**src/rtl/dispense_cmd_if.sv**
```systemverilog
// Pi/motor-facing signal bundle for the dispense command responder.
// master drives the raw request and motor feedback; slave is the responder.
interface dispense_cmd_if;
    logic [2:0] teststate_in;
    logic [1:0] stateamount_in;
    logic       candyflag_in;
    logic       motor_done;
    logic       cmd_valid;
    logic [2:0] cmd_state;
    logic [1:0] cmd_amount;
    logic       ack_out;
    logic       done_out;
    logic       err_out;

    modport master (
        output teststate_in, stateamount_in, candyflag_in, motor_done,
        input  cmd_valid, cmd_state, cmd_amount, ack_out, done_out, err_out
    );

    modport slave (
        input  teststate_in, stateamount_in, candyflag_in, motor_done,
        output cmd_valid, cmd_state, cmd_amount, ack_out, done_out, err_out
    );
endinterface

```
**src/rtl/dispense_cmd_responder.sv**
```systemverilog
// Synchronizes and qualifies the Pi dispense request, issues one motor command
// strobe and runs the ack/done/err handshake back to the Pi.
module dispense_cmd_responder #(
    parameter int unsigned SYNC_STAGES    = 2,
    parameter int unsigned STABLE_CYCLES  = 1200,
    parameter int unsigned TIMEOUT_CYCLES = 120000000
) (
    input  logic          clk_x1,
    input  logic          rstn,
    dispense_cmd_if.slave bus
);
    localparam int unsigned QW = (STABLE_CYCLES > 1) ? $clog2(STABLE_CYCLES) : 1;
    localparam int unsigned TW = (TIMEOUT_CYCLES > 1) ? $clog2(TIMEOUT_CYCLES) : 1;
    localparam logic [QW-1:0] QMAX = QW'(STABLE_CYCLES - 1);
    localparam logic [TW-1:0] TMAX = TW'(TIMEOUT_CYCLES - 1);

    localparam logic [2:0] ST_IDLE    = 3'd0;
    localparam logic [2:0] ST_QUALIFY = 3'd1;
    localparam logic [2:0] ST_ISSUE   = 3'd2;
    localparam logic [2:0] ST_RUN     = 3'd3;
    localparam logic [2:0] ST_DONE    = 3'd4;
    localparam logic [2:0] ST_ERROR   = 3'd5;

    logic [5:0]             sync_r [SYNC_STAGES];
    logic [SYNC_STAGES-1:0] prime_r;
    logic                   armed_r;
    logic [2:0]             state_r, state_nx;
    logic [2:0]             cap_state_r, cap_state_nx;
    logic [1:0]             cap_amt_r, cap_amt_nx;
    logic [QW-1:0]          qcnt_r, qcnt_nx;
    logic [TW-1:0]          tcnt_r, tcnt_nx;
    logic                   recap_s;
    logic                   cmd_valid_r, ack_r, done_r, err_r;
    logic [2:0]             cmd_state_r;
    logic [1:0]             cmd_amount_r;

    logic       flag_s;
    logic [2:0] state_s;
    logic [1:0] amt_s;
    logic       primed_s;

    assign flag_s   = sync_r[SYNC_STAGES-1][0];
    assign amt_s    = sync_r[SYNC_STAGES-1][2:1];
    assign state_s  = sync_r[SYNC_STAGES-1][5:3];
    // prime_r marks when the sync chain holds real pin samples rather than reset zeros,
    // so a request held high across reset cannot arm the block.
    assign primed_s = prime_r[SYNC_STAGES-1];

    // Input synchronizer chain and fill tracker.
    always_ff @(posedge clk_x1 or negedge rstn) begin
        if (!rstn) begin
            for (int i = 0; i < SYNC_STAGES; i++) sync_r[i] <= 6'd0;
            prime_r <= {SYNC_STAGES{1'b0}};
        end else begin
            sync_r[0] <= {bus.teststate_in, bus.stateamount_in, bus.candyflag_in};
            for (int i = 1; i < SYNC_STAGES; i++) sync_r[i] <= sync_r[i-1];
            prime_r <= {prime_r[SYNC_STAGES-2:0], 1'b1};
        end
    end

    // Next-state and field-capture logic.
    always_comb begin
        state_nx     = state_r;
        cap_state_nx = cap_state_r;
        cap_amt_nx   = cap_amt_r;
        recap_s      = 1'b0;
        case (state_r)
            ST_IDLE: begin
                if (armed_r && flag_s) begin
                    state_nx     = ST_QUALIFY;
                    cap_state_nx = state_s;
                    cap_amt_nx   = amt_s;
                end else begin
                    state_nx = ST_IDLE;
                end
            end
            ST_QUALIFY: begin
                if (!flag_s) begin
                    state_nx = ST_IDLE;
                end else if ((state_s != cap_state_r) || (amt_s != cap_amt_r)) begin
                    cap_state_nx = state_s;
                    cap_amt_nx   = amt_s;
                    recap_s      = 1'b1;
                end else if (qcnt_r == QMAX) begin
                    state_nx = (cap_state_r == 3'b000) ? ST_ERROR : ST_ISSUE;
                end else begin
                    state_nx = ST_QUALIFY;
                end
            end
            ST_ISSUE: state_nx = bus.motor_done ? ST_DONE : ST_RUN;
            ST_RUN: begin
                // Completion beats a coincident timeout.
                if (bus.motor_done) begin
                    state_nx = ST_DONE;
                end else if (tcnt_r == TMAX) begin
                    state_nx = ST_ERROR;
                end else begin
                    state_nx = ST_RUN;
                end
            end
            ST_DONE, ST_ERROR: begin
                if (!flag_s) begin
                    state_nx = ST_IDLE;
                end else begin
                    state_nx = state_r;
                end
            end
            default: state_nx = ST_IDLE;
        endcase
    end

    // Saturating counters, cleared on every state entry or recapture.
    always_comb begin
        qcnt_nx = qcnt_r;
        tcnt_nx = tcnt_r;
        if ((state_nx != state_r) || recap_s) begin
            qcnt_nx = {QW{1'b0}};
            tcnt_nx = {TW{1'b0}};
        end else begin
            if ((state_r == ST_QUALIFY) && (qcnt_r != QMAX)) begin
                qcnt_nx = qcnt_r + QW'(1);
            end else begin
                qcnt_nx = qcnt_r;
            end
            if ((state_r == ST_RUN) && (tcnt_r != TMAX)) begin
                tcnt_nx = tcnt_r + TW'(1);
            end else begin
                tcnt_nx = tcnt_r;
            end
        end
    end

    // FSM state, arming, captured fields and counters.
    always_ff @(posedge clk_x1 or negedge rstn) begin
        if (!rstn) begin
            state_r     <= ST_IDLE;
            armed_r     <= 1'b0;
            cap_state_r <= 3'd0;
            cap_amt_r   <= 2'd0;
            qcnt_r      <= {QW{1'b0}};
            tcnt_r      <= {TW{1'b0}};
        end else begin
            state_r     <= state_nx;
            armed_r     <= armed_r | (primed_s & ~flag_s);
            cap_state_r <= cap_state_nx;
            cap_amt_r   <= cap_amt_nx;
            qcnt_r      <= qcnt_nx;
            tcnt_r      <= tcnt_nx;
        end
    end

    // Registered Moore outputs decoded from the next state.
    always_ff @(posedge clk_x1 or negedge rstn) begin
        if (!rstn) begin
            cmd_valid_r  <= 1'b0;
            cmd_state_r  <= 3'd0;
            cmd_amount_r <= 2'd0;
            ack_r        <= 1'b0;
            done_r       <= 1'b0;
            err_r        <= 1'b0;
        end else begin
            cmd_valid_r <= (state_nx == ST_ISSUE);
            if (state_nx == ST_ISSUE) begin
                cmd_state_r  <= cap_state_r;
                cmd_amount_r <= cap_amt_r;
            end else begin
                cmd_state_r  <= cmd_state_r;
                cmd_amount_r <= cmd_amount_r;
            end
            ack_r  <= (state_nx inside {ST_ISSUE, ST_RUN, ST_DONE, ST_ERROR});
            done_r <= (state_nx == ST_DONE);
            err_r  <= (state_nx == ST_ERROR);
        end
    end

    assign bus.cmd_valid  = cmd_valid_r;
    assign bus.cmd_state  = cmd_state_r;
    assign bus.cmd_amount = cmd_amount_r;
    assign bus.ack_out    = ack_r;
    assign bus.done_out   = done_r;
    assign bus.err_out    = err_r;
endmodule

```
**src/flat_wrapper.sv**
```systemverilog
// flat-port wrapper written by rule: the top's interface ports become plain ports
module dispense_cmd_responder_flat 
#(
    parameter int unsigned SYNC_STAGES    = 2,
    parameter int unsigned STABLE_CYCLES  = 1200,
    parameter int unsigned TIMEOUT_CYCLES = 120000000
)
  (clk_x1, rstn, bus_teststate_in, bus_stateamount_in, bus_candyflag_in, bus_motor_done, bus_cmd_valid, bus_cmd_state, bus_cmd_amount, bus_ack_out, bus_done_out, bus_err_out);
  dispense_cmd_if bus_i ();
  input  logic clk_x1;
  input  logic rstn;
  input wire logic [$bits(bus_i.teststate_in)-1:0] bus_teststate_in;
  input wire logic [$bits(bus_i.stateamount_in)-1:0] bus_stateamount_in;
  input wire logic [$bits(bus_i.candyflag_in)-1:0] bus_candyflag_in;
  input wire logic [$bits(bus_i.motor_done)-1:0] bus_motor_done;
  output wire logic [$bits(bus_i.cmd_valid)-1:0] bus_cmd_valid;
  output wire logic [$bits(bus_i.cmd_state)-1:0] bus_cmd_state;
  output wire logic [$bits(bus_i.cmd_amount)-1:0] bus_cmd_amount;
  output wire logic [$bits(bus_i.ack_out)-1:0] bus_ack_out;
  output wire logic [$bits(bus_i.done_out)-1:0] bus_done_out;
  output wire logic [$bits(bus_i.err_out)-1:0] bus_err_out;
  assign bus_i.teststate_in = bus_teststate_in;
  assign bus_i.stateamount_in = bus_stateamount_in;
  assign bus_i.candyflag_in = bus_candyflag_in;
  assign bus_i.motor_done = bus_motor_done;
  assign bus_cmd_valid = bus_i.cmd_valid;
  assign bus_cmd_state = bus_i.cmd_state;
  assign bus_cmd_amount = bus_i.cmd_amount;
  assign bus_ack_out = bus_i.ack_out;
  assign bus_done_out = bus_i.done_out;
  assign bus_err_out = bus_i.err_out;
  dispense_cmd_responder #(.SYNC_STAGES(SYNC_STAGES), .STABLE_CYCLES(STABLE_CYCLES), .TIMEOUT_CYCLES(TIMEOUT_CYCLES)) u_core (.clk_x1(clk_x1), .rstn(rstn), .bus(bus_i));
endmodule
```
**config.mk**
```make
export PLATFORM = ihp-sg13g2
export DESIGN_NAME = dispense_cmd_responder_flat
export DESIGN_NICKNAME = d
export VERILOG_FILES = /design/src/rtl/dispense_cmd_if.sv /design/src/rtl/dispense_cmd_responder.sv /design/src/flat_wrapper.sv
export SDC_FILE = /design/constraint.sdc
export NUM_CORES = 1
export LEC_CHECK = 0
export BUFFER_PORTS_ARGS = -buffer_cell sg13g2_buf_4
export CAP_MARGIN = 10
export CORE_MARGIN = 24
export CORE_UTILIZATION = 40
export CTS_CLUSTER_DIAMETER = 40
export DETAILED_ROUTE_END_ITERATION = 8
export PLACE_DENSITY = 0.6
export SLEW_MARGIN = 20
export SYNTH_ARGS = -nofsm -noshare
export SYNTH_HDL_FRONTEND = slang
export SYNTH_SLANG_ARGS = --single-unit
export TNS_END_PERCENT = 10
```
**constraint.sdc**
```tcl
create_clock -name clk_x1 -period 3.5 [get_ports clk_x1]
set_clock_uncertainty 0.05 [all_clocks]
set_input_delay 0 -clock clk_x1 [delete_from_list [all_inputs] [get_ports clk_x1]]
set_output_delay 0 -clock clk_x1 [all_outputs]
set_load 0.02 [all_outputs]
```
# ---- Word level (Yosys, flattened, before mapping)
# Cells that the tools add are included.
dict set report op_classes {
  n_eq_ne 19
  n_mux 25
  bitwise 3
  n_reduce_logical 13
  addsub 2
}
# operator n
set ops {}
lappend ops {{two-way mux 27 bit} 2}
lappend ops {{two-way mux 3 bit} 11}
lappend ops {{adder 27 x 1 -> 27 bit (second input constant)} 1}
lappend ops {{equality test 27 bit (second input constant)} 1}
lappend ops {{inequality test 27 bit (second input constant)} 1}
lappend ops {{two-way mux 11 bit} 2}
lappend ops {{case mux 3 bit (5 select lines)} 1}
lappend ops {{equality test 3 x 2 -> 1 bit (second input constant)} 4}
lappend ops {{equality test 3 bit (second input constant)} 4}
lappend ops {{adder 11 x 1 -> 11 bit (second input constant)} 1}
lappend ops {{equality test 11 bit (second input constant)} 1}
lappend ops {{inequality test 11 bit (second input constant)} 1}
lappend ops {{zero test 3 bit} 2}
lappend ops {{two-way mux 2 bit} 3}
lappend ops {{inequality test 2 x 1 -> 1 bit (second input constant)} 3}
lappend ops {{inequality test 3 bit} 2}
lappend ops {{case mux 3 bit (2 select lines)} 1}
lappend ops {{nonzero test 2 bit} 3}
lappend ops {{two-way mux 1 bit} 4}
lappend ops {{case mux 2 bit (2 select lines)} 1}
lappend ops {{AND reduction 4 bit} 1}
lappend ops {{nonzero test 4 bit} 1}
lappend ops {{equality test 3 x 1 -> 1 bit (second input constant)} 1}
lappend ops {{logical AND 1 bit} 3}
lappend ops {{other kinds (6)} 7}
dict set report totals {
  register_bits 70
  output_inout_bits 9
}

# ---- Logic depth before layout (Yosys ltp)
# Gate-level depths: netlist of run 1.
dict set report logic_depth {
  ltp_word 9
  ltp_mapped 9
  depth_no_buf 7
}

# ---- Worst setup path before layout of run 1
# OpenSTA, ideal clock, no wires.
dict set report synth_path {
  kind {flip-flop to flip-flop}
  start {register u_core.tcnt_r[0]}
  end {register u_core.tcnt_r[26]}
  slack_ns 2.150
  t_arrival_ns 1.177
  n_path_buf 0
  path_stages_with_launch 7
  t_required_ns 3.327
  setup_time_ns 0.123
  path_cell_list {dfrbpq_1 -> and4_2 -> nand4_1 -> nor4_2 -> nand2_2 -> or3_1 -> a21oi_1}
}
dict set report synth_via {
  elab_chain_len 7
}
# element line
set synth_rtl {}
lappend synth_rtl {{from (decl)} dispense_cmd_responder.sv:31} ;# logic [TW-1:0] tcnt_r, tcnt_nx;
lappend synth_rtl {{from (signal assigned)} dispense_cmd_responder.sv:141} ;# tcnt_r <= {TW{1'b0}};
lappend synth_rtl {{from (signal assigned)} dispense_cmd_responder.sv:148} ;# tcnt_r <= tcnt_nx;
lappend synth_rtl {{equality test 27 bit} dispense_cmd_responder.sv:95} ;# end else if (tcnt_r == TMAX) begin
lappend synth_rtl {{two-way mux 3 bit} dispense_cmd_responder.sv:95}
lappend synth_rtl {{two-way mux 3 bit} dispense_cmd_responder.sv:93} ;# if (bus.motor_done) begin
lappend synth_rtl {{case mux 3 bit (5 select lines)} dispense_cmd_responder.sv:67} ;# case (state_r)
lappend synth_rtl {{inequality test 3 bit} dispense_cmd_responder.sv:116} ;# if ((state_nx != state_r) || recap_s) begin
lappend synth_rtl {{logical OR 1 bit} dispense_cmd_responder.sv:116}
lappend synth_rtl {{two-way mux 27 bit or nonzero test 2 bit (tied branches)} --}
# Parallel ways exist; a longest one is shown, timed or not. The select of a mux whose other input is x is not followed.
# A chain may end at the register's enable or synchronous reset.

# ---- Worst setup path after layout of run 1
dict set report layout_path {
  start {register u_core.tcnt_r[5]}
  end {register u_core.tcnt_r[0]}
}
# The elaborated chain is that of the path after synthesis.

==> impl_summary.md, run 1 <==
GRT
The pin count of the biggest net entering global routing is 17. The initial antenna violation count is 0. The first-pass GRT wire length is 14630 um.

The global-route total usage across every layer is 4.465%. The overflow left after global routing is 0. The via count of the first global-routing pass is 2418.

Timing
The number of slew-limit violations in the final report is 0. The final number of hold-violating endpoints came to 0. The transition at the pin with the smallest max-transition slack is 397.0 ps. After routing, the total negative slack on setup checks comes to 0 ps. The final worst-path cycle share is 54.77%. The headroom to the max-slew limit is 84.17%. The maximum operating frequency is 521.7 MHz. Setup repair after global routing left no endpoint under its margin. Setup violations remaining at the end of the flow were counted as 0. After layout, the minimum clock period comes to 1917 ps. The number of max-fanout violations in the final report came to 1.

Layout
The number of antenna cells inserted is 0. The fraction of layout cells with a size suffix above 1 is 10.96%. The synthesis-to-layout area growth is 13.84%. The total number of nets in the final design is 375.

Floorplan
The chip height is 169.8 um. For this floorplan the total number of well-tap instances is 0. The number of core rows is 31. The floorplan step defined a die boundary enclosing 28850 um2.

The width of the die is 169.8 um. The starting density of the core is 41.73%. In this run the standard cell core region covers 14230 um2. For this design the top-level I/O count stands at 18.

Setup path
For this run, the slowest stage of the critical path takes 240 ps. Data on the critical path is required at its endpoint by 3660 ps. The most prevalent standard cell on the critical path is buf_1. The critical path is of the register to register type. In this run the worst path has a maximum fanout of 8. The category of the worst setup path capture point is a register. The standard cell with the maximum stage delay on the critical path is nor4_2.

The signal on the critical path passes through nand4_1 -> or2_1 -> nor4_2 -> a22oi_1 -> nand4_1 -> buf_1 -> buf_1 -> buf_1 -> nor3_1. For the worst setup path, the data arrival time is 2080 ps. STA classifies the critical path startpoint as a register.

Synthesis
The main flop type after synthesis is dfrbpq_1. For this run, the number of Yosys warnings is 1. Ranked by total cell area, the synthesized netlist is headed by dfrbpq_1 (58%), xnor2_1 (6.4%), nor2_1 (5.7%). Summing the areas of all compound-gate instances in the mapped netlist gives 3.053% of the synthesized area. Of the total synthesized cell area, the portion taken by XOR and XNOR cells is 8.799%.

The largest total area in the synthesized netlist belongs to dfrbpq_1. The synthesized netlist occupies a cell area of 5939 um2. Among all cell types in the netlist, the one instantiated most often is dfrbpq_1. The mux cell area share after synthesis is 3.055%.

The share of synthesized area in the top cell type comes to 57.75%. The number of nets handed over by synthesis was 321. The unique cell type count in the Yosys netlist is 33. The average cell area after synthesis is 19.03 um2.

Counting instances in the post-synthesis netlist gives the leading cell types as dfrbpq_1 (70), nor2_1 (47), xnor2_1 (26), nand2_1 (22), inv_1 (17). The combinational family with the most area after synthesis is simple AND/OR/NAND/NOR gates. The count of mapped cells out of synthesis is 312. The synthesized netlist devotes 23.56% of its cell area to simple gates. The sequential element share of the synthesized area is 57.75%. The post-synthesis sequential element count is 70.

Route
The post-detailed-route DRC marker count is 0. The detailed router put a total of 4596 um of wire on Metal2. The first detailed-routing pass ran for 4 iterations. In the detailed route, the total length drawn on Metal4 is 235 um. After detailed routing, the average wire length per cell comes to 23.37 um. The routed layout has 2282 vias. The Metal3 routed wirelength is 3907 um.

Once detail routing completed, the nets flagged for antenna violations numbered 0. Wires add up to 8739 um. The count of routing violations after the opening detailed-route iteration is 157. Dividing the detail-routed via count by the number of cells gives 6.102.

Job
The tool flagged a number of max-cap violations equal to 0.

Power
The share of total power in sequential cells is 63.4%. For this design the static power due to leakage is 0.5007 uW. In this run, the combinational gates consume 3.4% of the power. The worst voltage drop across the vdd grid is 2.364 mV. The power dissipated by switching net loads is 263.3 uW. The net switching fraction of the power is 15.20%. For this design the ratio of total power to cell area is 256.2 nW/um2. The proportion of power drawn by the clock network is 33.2%. The overall power consumption is 1732 uW.

Cell internal power was estimated by the tool at 1468 uW.

Run status
The final reports fail on max-fanout violations. The flow ran to the end, but the final reports show violations.

Hold path
The min-delay analysis places its worst path in the category primary input to register.

Clock network
The number of post-CTS setup repair buffers is 0. Counting every sink on the clock net gives 70. The root buffer cell is buf_4. After clock tree synthesis, the clock-pin slew on the worst setup and hold paths is 30 ps.

The buffer depth of the longest clock path is 2. In this run the number of H-tree levels came out at 4. The clock latency reported for the late side of the worst-skew pair is 330 ps. The number of CTS-inserted buffers is 17. TritonCTS built the clock tree.

Placement
Port buffering added 17 buffers. Routability-driven placement finished with a final weighted congestion of 0.4615. The half-perimeter wire length of the detailed placement result is 6351 um.
==> metal layers <==
metal	GRT usage (%)	up-vias	share of wire, %
Metal3	7.493	35	45
Metal5	0	-	0
Metal2	10.70	1028	53
Metal1	-	1219	-
Metal4	0	0	2.7
==> through the flow <==
stage / area, um2 / setup slack, ps / hold slack [ps] / util [%] / std cells
after floorplan: 5939 / 2150 / -17.77 / - / 312
after global placement: 6183 / 1676 / 41.90 / 43.45 / 339
after detailed placement: 6183 / 1603 / 41.94 / 43.45 / 339
after CTS: 6760 / 1586 / 64.48 / 47.51 / 374
after global routing: 6760 / 1418 / 45.90 / 47.51 / 374
final: 6760 / 1583 / 83.64 / 47.51 / 374
==> cell usage in the layout (no fill, tap or decap), types with 2 or more instances in the layout <==
cell,netlist,layout
dfrbpq_1,70,70
nor2_1,47,47
inv_1,17,27
xnor2_1,26,26
nand2_1,22,22
buf_4,1,18
buf_1,1,17
buf_8,4,16
nor3_1,14,14
nand4_1,11,11
xor2_1,10,10
mux2_1,10,10
nand3_1,8,8
and2_1,8,8
a21oi_1,8,8
dlygate4sd3_1,0,8
nor2b_1,7,7
o21ai_1,7,7
and3_1,7,7
nor4_1,6,6
or2_1,4,4
nor4_2,3,3
nand2b_1,3,3
a22oi_1,3,3
or3_1,2,2
and4_1,2,2
nand2_2,2,2
or4_1,2,2
nand3b_1,2,2
==> path summary, 6_finish.rpt <==
check                                             startpoint                            end  slack [ps]  cells past startpoint
min in group asynchronous                               rstn    u_core.sync_r[10]$_DFF_PN0_         190                      2
worst min register to register   u_core.prime_r[0]$_DFF_PN0_    u_core.prime_r[1]$_DFF_PN0_         140                      0
worst max-delay path            u_core.tcnt_r[5]$_DFFE_PN0P_   u_core.tcnt_r[0]$_DFFE_PN0P_        1580                      9
worst min-delay path                     bus_teststate_in[1]    u_core.sync_r[10]$_DFF_PN0_          80                      2
max in group asynchronous                               rstn  u_core.tcnt_r[20]$_DFFE_PN0P_        2410                      5
worst max register to register  u_core.tcnt_r[5]$_DFFE_PN0P_   u_core.tcnt_r[0]$_DFFE_PN0P_        1580                      9
==> power groups by stage <==
stage	Combinational (uW)	Clock (uW)	Sequential, uW
global route	65.8	633	1100
finish	58.5	575	1100
CTS	59.5	589	1100
detailed placement	53.3	0	1110
global placement	52.5	0	1110
floorplan	35.1	0	1110
==> critical path, delay by kind of cell (launching register included) <==
| kind | cells | cell delay [ps] |
|---|---|---|
| buffers and inverters | 3 | 530 |
| AO/OA/AOI/OAI | 1 | 160 |
| AND/OR/NAND/NOR | 5 | 840 |
| flip-flops | 1 | 220 |
==> area by class of cell <==
cell class                      count  area (um2)
Clock inverter                     10       54.43
Fill cell                         825        7470
Clock buffer                       17       391.9
Timing Repair Buffer               42       500.8
Inverter                           17       92.53
Multi-Input combinational cell    217        2284
Sequential cell                    70        3429
Tie cell                            1       7.258
==> state kept, by name (all words and copies together) (netlist names) <==
register	count
u_core.bus.ack_out	1
u_core.amt_s	2
u_core.bus.done_out	1
u_core.bus.cmd_state	3
u_core.sync_r	6
u_core.tcnt_r	27
u_core.bus.cmd_amount	2
u_core.cap_amt_r	2
u_core.cap_state_r	3
u_core.state_r	3
u_core.bus.err_out	1
u_core.qcnt_r	11
u_core.prime_r	2
u_core.state_s	3
u_core.flag_s	1
u_core.armed_r	1
u_core.bus.cmd_valid	1
==> cells by family (layout without fill, tap and decap cells) <==
group           after synthesis  count (layout)
other cells                   1               1
flops                        70              70
xor+xnor                     36              36
mux                          10              10
compound gates               19              19
buf+inv                      24              86
simple gates                152             152
==> repair_timing <==
item,in CTS,in global routing
hold buffers,8,0
resized for setup,0,0
endpoints found under the hold margin,16,0
Power figures use the tool's default switching activity.
==> run 2: changes to the inputs <==
==> constraint.sdc (replaced) <==
create_clock -name clk_x1 -period 1.8 [get_ports clk_x1]
set_clock_uncertainty 0.05 [all_clocks]
set_input_delay 0 -clock clk_x1 [delete_from_list [all_inputs] [get_ports clk_x1]]
set_output_delay 0 -clock clk_x1 [all_outputs]
set_load 0.02 [all_outputs]
==> impl_summary.md, run 2 (synthesized netlist as in run 1, its figures left out) <==
GRT
The fraction of Metal4 tracks used by global routing was 0% (unchanged). The Metal2 routing resource usage after global routing is 11.38% (+0.67 points). The via count of the first global-routing pass is 2417 (-0.041%). The pin count of the biggest net entering global routing was 17 (unchanged). The fraction of Metal3 tracks used by global routing is 7.444% (-0.048 points).

The overflow left after global routing is 0 (unchanged). The initial antenna violation count is 0 (unchanged). The global routing stage identified its most utilized layer as Metal2.

The global-route total usage across every layer was 4.599% (+0.13 points). The first-pass GRT wire length was 15120 um (+3.3%).

Timing
Setup repair after global routing left no endpoint under its margin. The maximum operating frequency is 642.7 MHz (+23%). The final-layout setup total negative slack is 0 ps (unchanged). The post-route worst hold slack was 81.23 ps (-2.408 ps).

The number of max-fanout violations in the final report is 1 (unchanged). The headroom to the max-slew limit is 83.59% (-0.58 points). The final setup violation count is 0 (unchanged). The number of slew-limit violations in the final report came to 0 (unchanged). The final worst-path cycle share is 86.45% (+32 points). The transition at the pin with the smallest max-transition slack came to 411.5 ps (+14.53 ps). The final critical delay including setup and external delays came to 1556 ps (-361.0 ps). The final number of hold-violating endpoints is 0 (unchanged).

Floorplan
The number of core rows is 31 (unchanged). The width of the die is 169.8 um (unchanged). The starting density of the core is 41.73% (unchanged).

The number of ports placed on the die boundary is 18 (unchanged). The area of the core region is 14230 um2 (unchanged). The chip height was 169.8 um (unchanged). The overall die area is 28850 um2 (unchanged). The well tap count is 0 (unchanged).

Setup path
The largest fanout on the critical path came to 8 (unchanged). The critical path goes through xnor2_1 -> and3_1 -> a21oi_1 -> o21ai_1 -> nand4_1 -> buf_1 -> nor3_1. The worst setup path is captured at a register. The critical path class is register to register. The data arrival time of the worst path is 1700 ps (-380 ps). The count of buffering cells on the critical path with inverters included came to 1 (-2).

The largest stage delay on the critical path is 330 ps (+90 ps). The required time at the worst-slack endpoint is 1950 ps (-1710 ps). The standard cell with the maximum stage delay on the critical path is nand4_1.

The category of cells accounting for the largest share of critical-path delay is simple AND/OR/NAND/NOR gates. The startpoint type of the worst setup path is a register.

Clock network
The clock latency reported for the late side of the worst-skew pair is 330 ps (about the same). The root buffer cell is buf_4. The buffer depth of the longest clock path came to 2 (unchanged). The number of CTS-inserted buffers was 17 (unchanged).

The clock-pin slew reported for the worst setup and hold paths after clock tree synthesis is 30 ps (about the same). The total number of clock tree sinks was 70 (unchanged). The H-tree depth reported by CTS was 4 (unchanged). The clock tree from TritonCTS is done.

Layout
The total number of nets in the final design was 384 (+2.4%). The count of fill cells added during filler insertion was 814 (-1.3%). The number of antenna cells inserted was 0 (unchanged). The library cell used most frequently in the layout, excluding fill and tap cells, is dfrbpq_1. The fraction of layout cells with a size suffix above 1 came to 11.23% (+0.26 points). The library cells used most frequently in the layout, excluding fill and tap cells, are dfrbpq_1 (70), nor2_1 (47), inv_1 (27). The number of flip-flops in the largest register came to 27 (unchanged). The register with the most flip-flops in the final layout is u_core.tcnt_r. The synthesis-to-layout area growth is 15.09%. In the final layout, the registers with the most flip-flops are u_core.tcnt_r (27), u_core.qcnt_r (11), u_core.sync_r (6).

Route
The average via count per standard cell was 5.864 (-3.9%). The count of routing violations after the opening detailed-route iteration is 76 (-52%). The post-detailed-route DRC marker count came to 0 (unchanged). The number of vias in the routed layout was 2246 (-1.6%).

The wire length after detailed routing was 8891 um (+1.7%). The final antenna-violating net count was 0 (unchanged). The number of optimization iterations in the first detailed-route pass is 4 (unchanged). The detailed-route wire length per cell is 23.21 um (-0.65%).

Job
The number of maximum-capacitance constraint violations is 0 (unchanged).

Power
The worst voltage drop across the vdd grid came to 10.79 mV (+360%). The power per cell area is 493.4 nW/um2 (+93%). The leakage power of the design is 0.4988 uW (-0.38%).

Run status
The final reports fail on max-fanout violations. The run finished, with violations left.

Placement
The number of buffers added on ports came to 17 (unchanged). The half-perimeter wire length of the detailed placement result came to 6687 um (+5.3%). The weighted congestion reported at the end of routability-driven placement came to 0.4598 (-0.37%).

Hold path
The path class of the tightest hold or removal check is primary input to register.
## run 2: cell types whose count changed in the layout (fill, tap and decap cells not counted)
cell,delta
buf_4,+1
buf_1,+7
buf_2,+1
## run 2: per-layer routing
metal	wire length (um)	share of wire, %	up-vias
Metal5	0	0	-
Metal4	51	0.57	0
Metal3	3960	45	15
Metal2	4879	55	994
Metal1	-	-	1237
## run 2: report_power, final
part	internal, uW	switching, uW
logic	51.5	64.8
clock network	685	433
registers	2120	15.8
total	2860	514
## run 2: path summary, 6_finish.rpt
kind | cells past startpoint | slack (ps) | endpoint | startpoint
max | 7 | 240 | u_core.tcnt_r[2]$_DFFE_PN0P_ | u_core.cap_state_r[0]$_DFFE_PN0P_
min | 2 | 80 | u_core.sync_r[11]$_DFF_PN0_ | bus_teststate_in[2]
max reg2reg | 7 | 240 | u_core.tcnt_r[2]$_DFFE_PN0P_ | u_core.cap_state_r[0]$_DFFE_PN0P_
min reg2reg | 0 | 140 | u_core.flag_s$_DFF_PN0_ | u_core.sync_r[6]$_DFF_PN0_
max in group asynchronous | 5 | 960 | u_core.tcnt_r[26]$_DFFE_PN0P_ | rstn
min in group asynchronous | 3 | 310 | u_core.tcnt_r[5]$_DFFE_PN0P_ | rstn
## run 2: per-stage QoR
step	area, um2	utilization, %	total power (uW)	std cells	setup WS (ps)
after floorplan	5939	-	2221	312	450.1
after detailed placement	6251	43.92	2264	347	201.1
after global routing	6835	48.03	3490	383	64.25
after global placement	6251	43.92	2261	347	269.1
after CTS	6828	47.98	3411	382	192.8
final	6835	48.03	3372	383	244.0
## run 2: final cells by class
type                       count  area, um2  area share [%]
timing repair buffer          51      575.2           8.415
multi-input combinational    217       2284           33.42
sequential                    70       3429           50.17
clock buffer                  17      391.9           5.734
clock inverter                10      54.43          0.7964
inverter                      17      92.53           1.354
tie                            1      7.258          0.1062
## run 2: what timing repair did
action / CTS / global route
gates resized for setup: 0 / 0
endpoints found under the setup margin: 0 / 1
endpoints found under the hold margin: 25 / 0
hold buffers: 8 / 0
setup buffers: 0 / 1
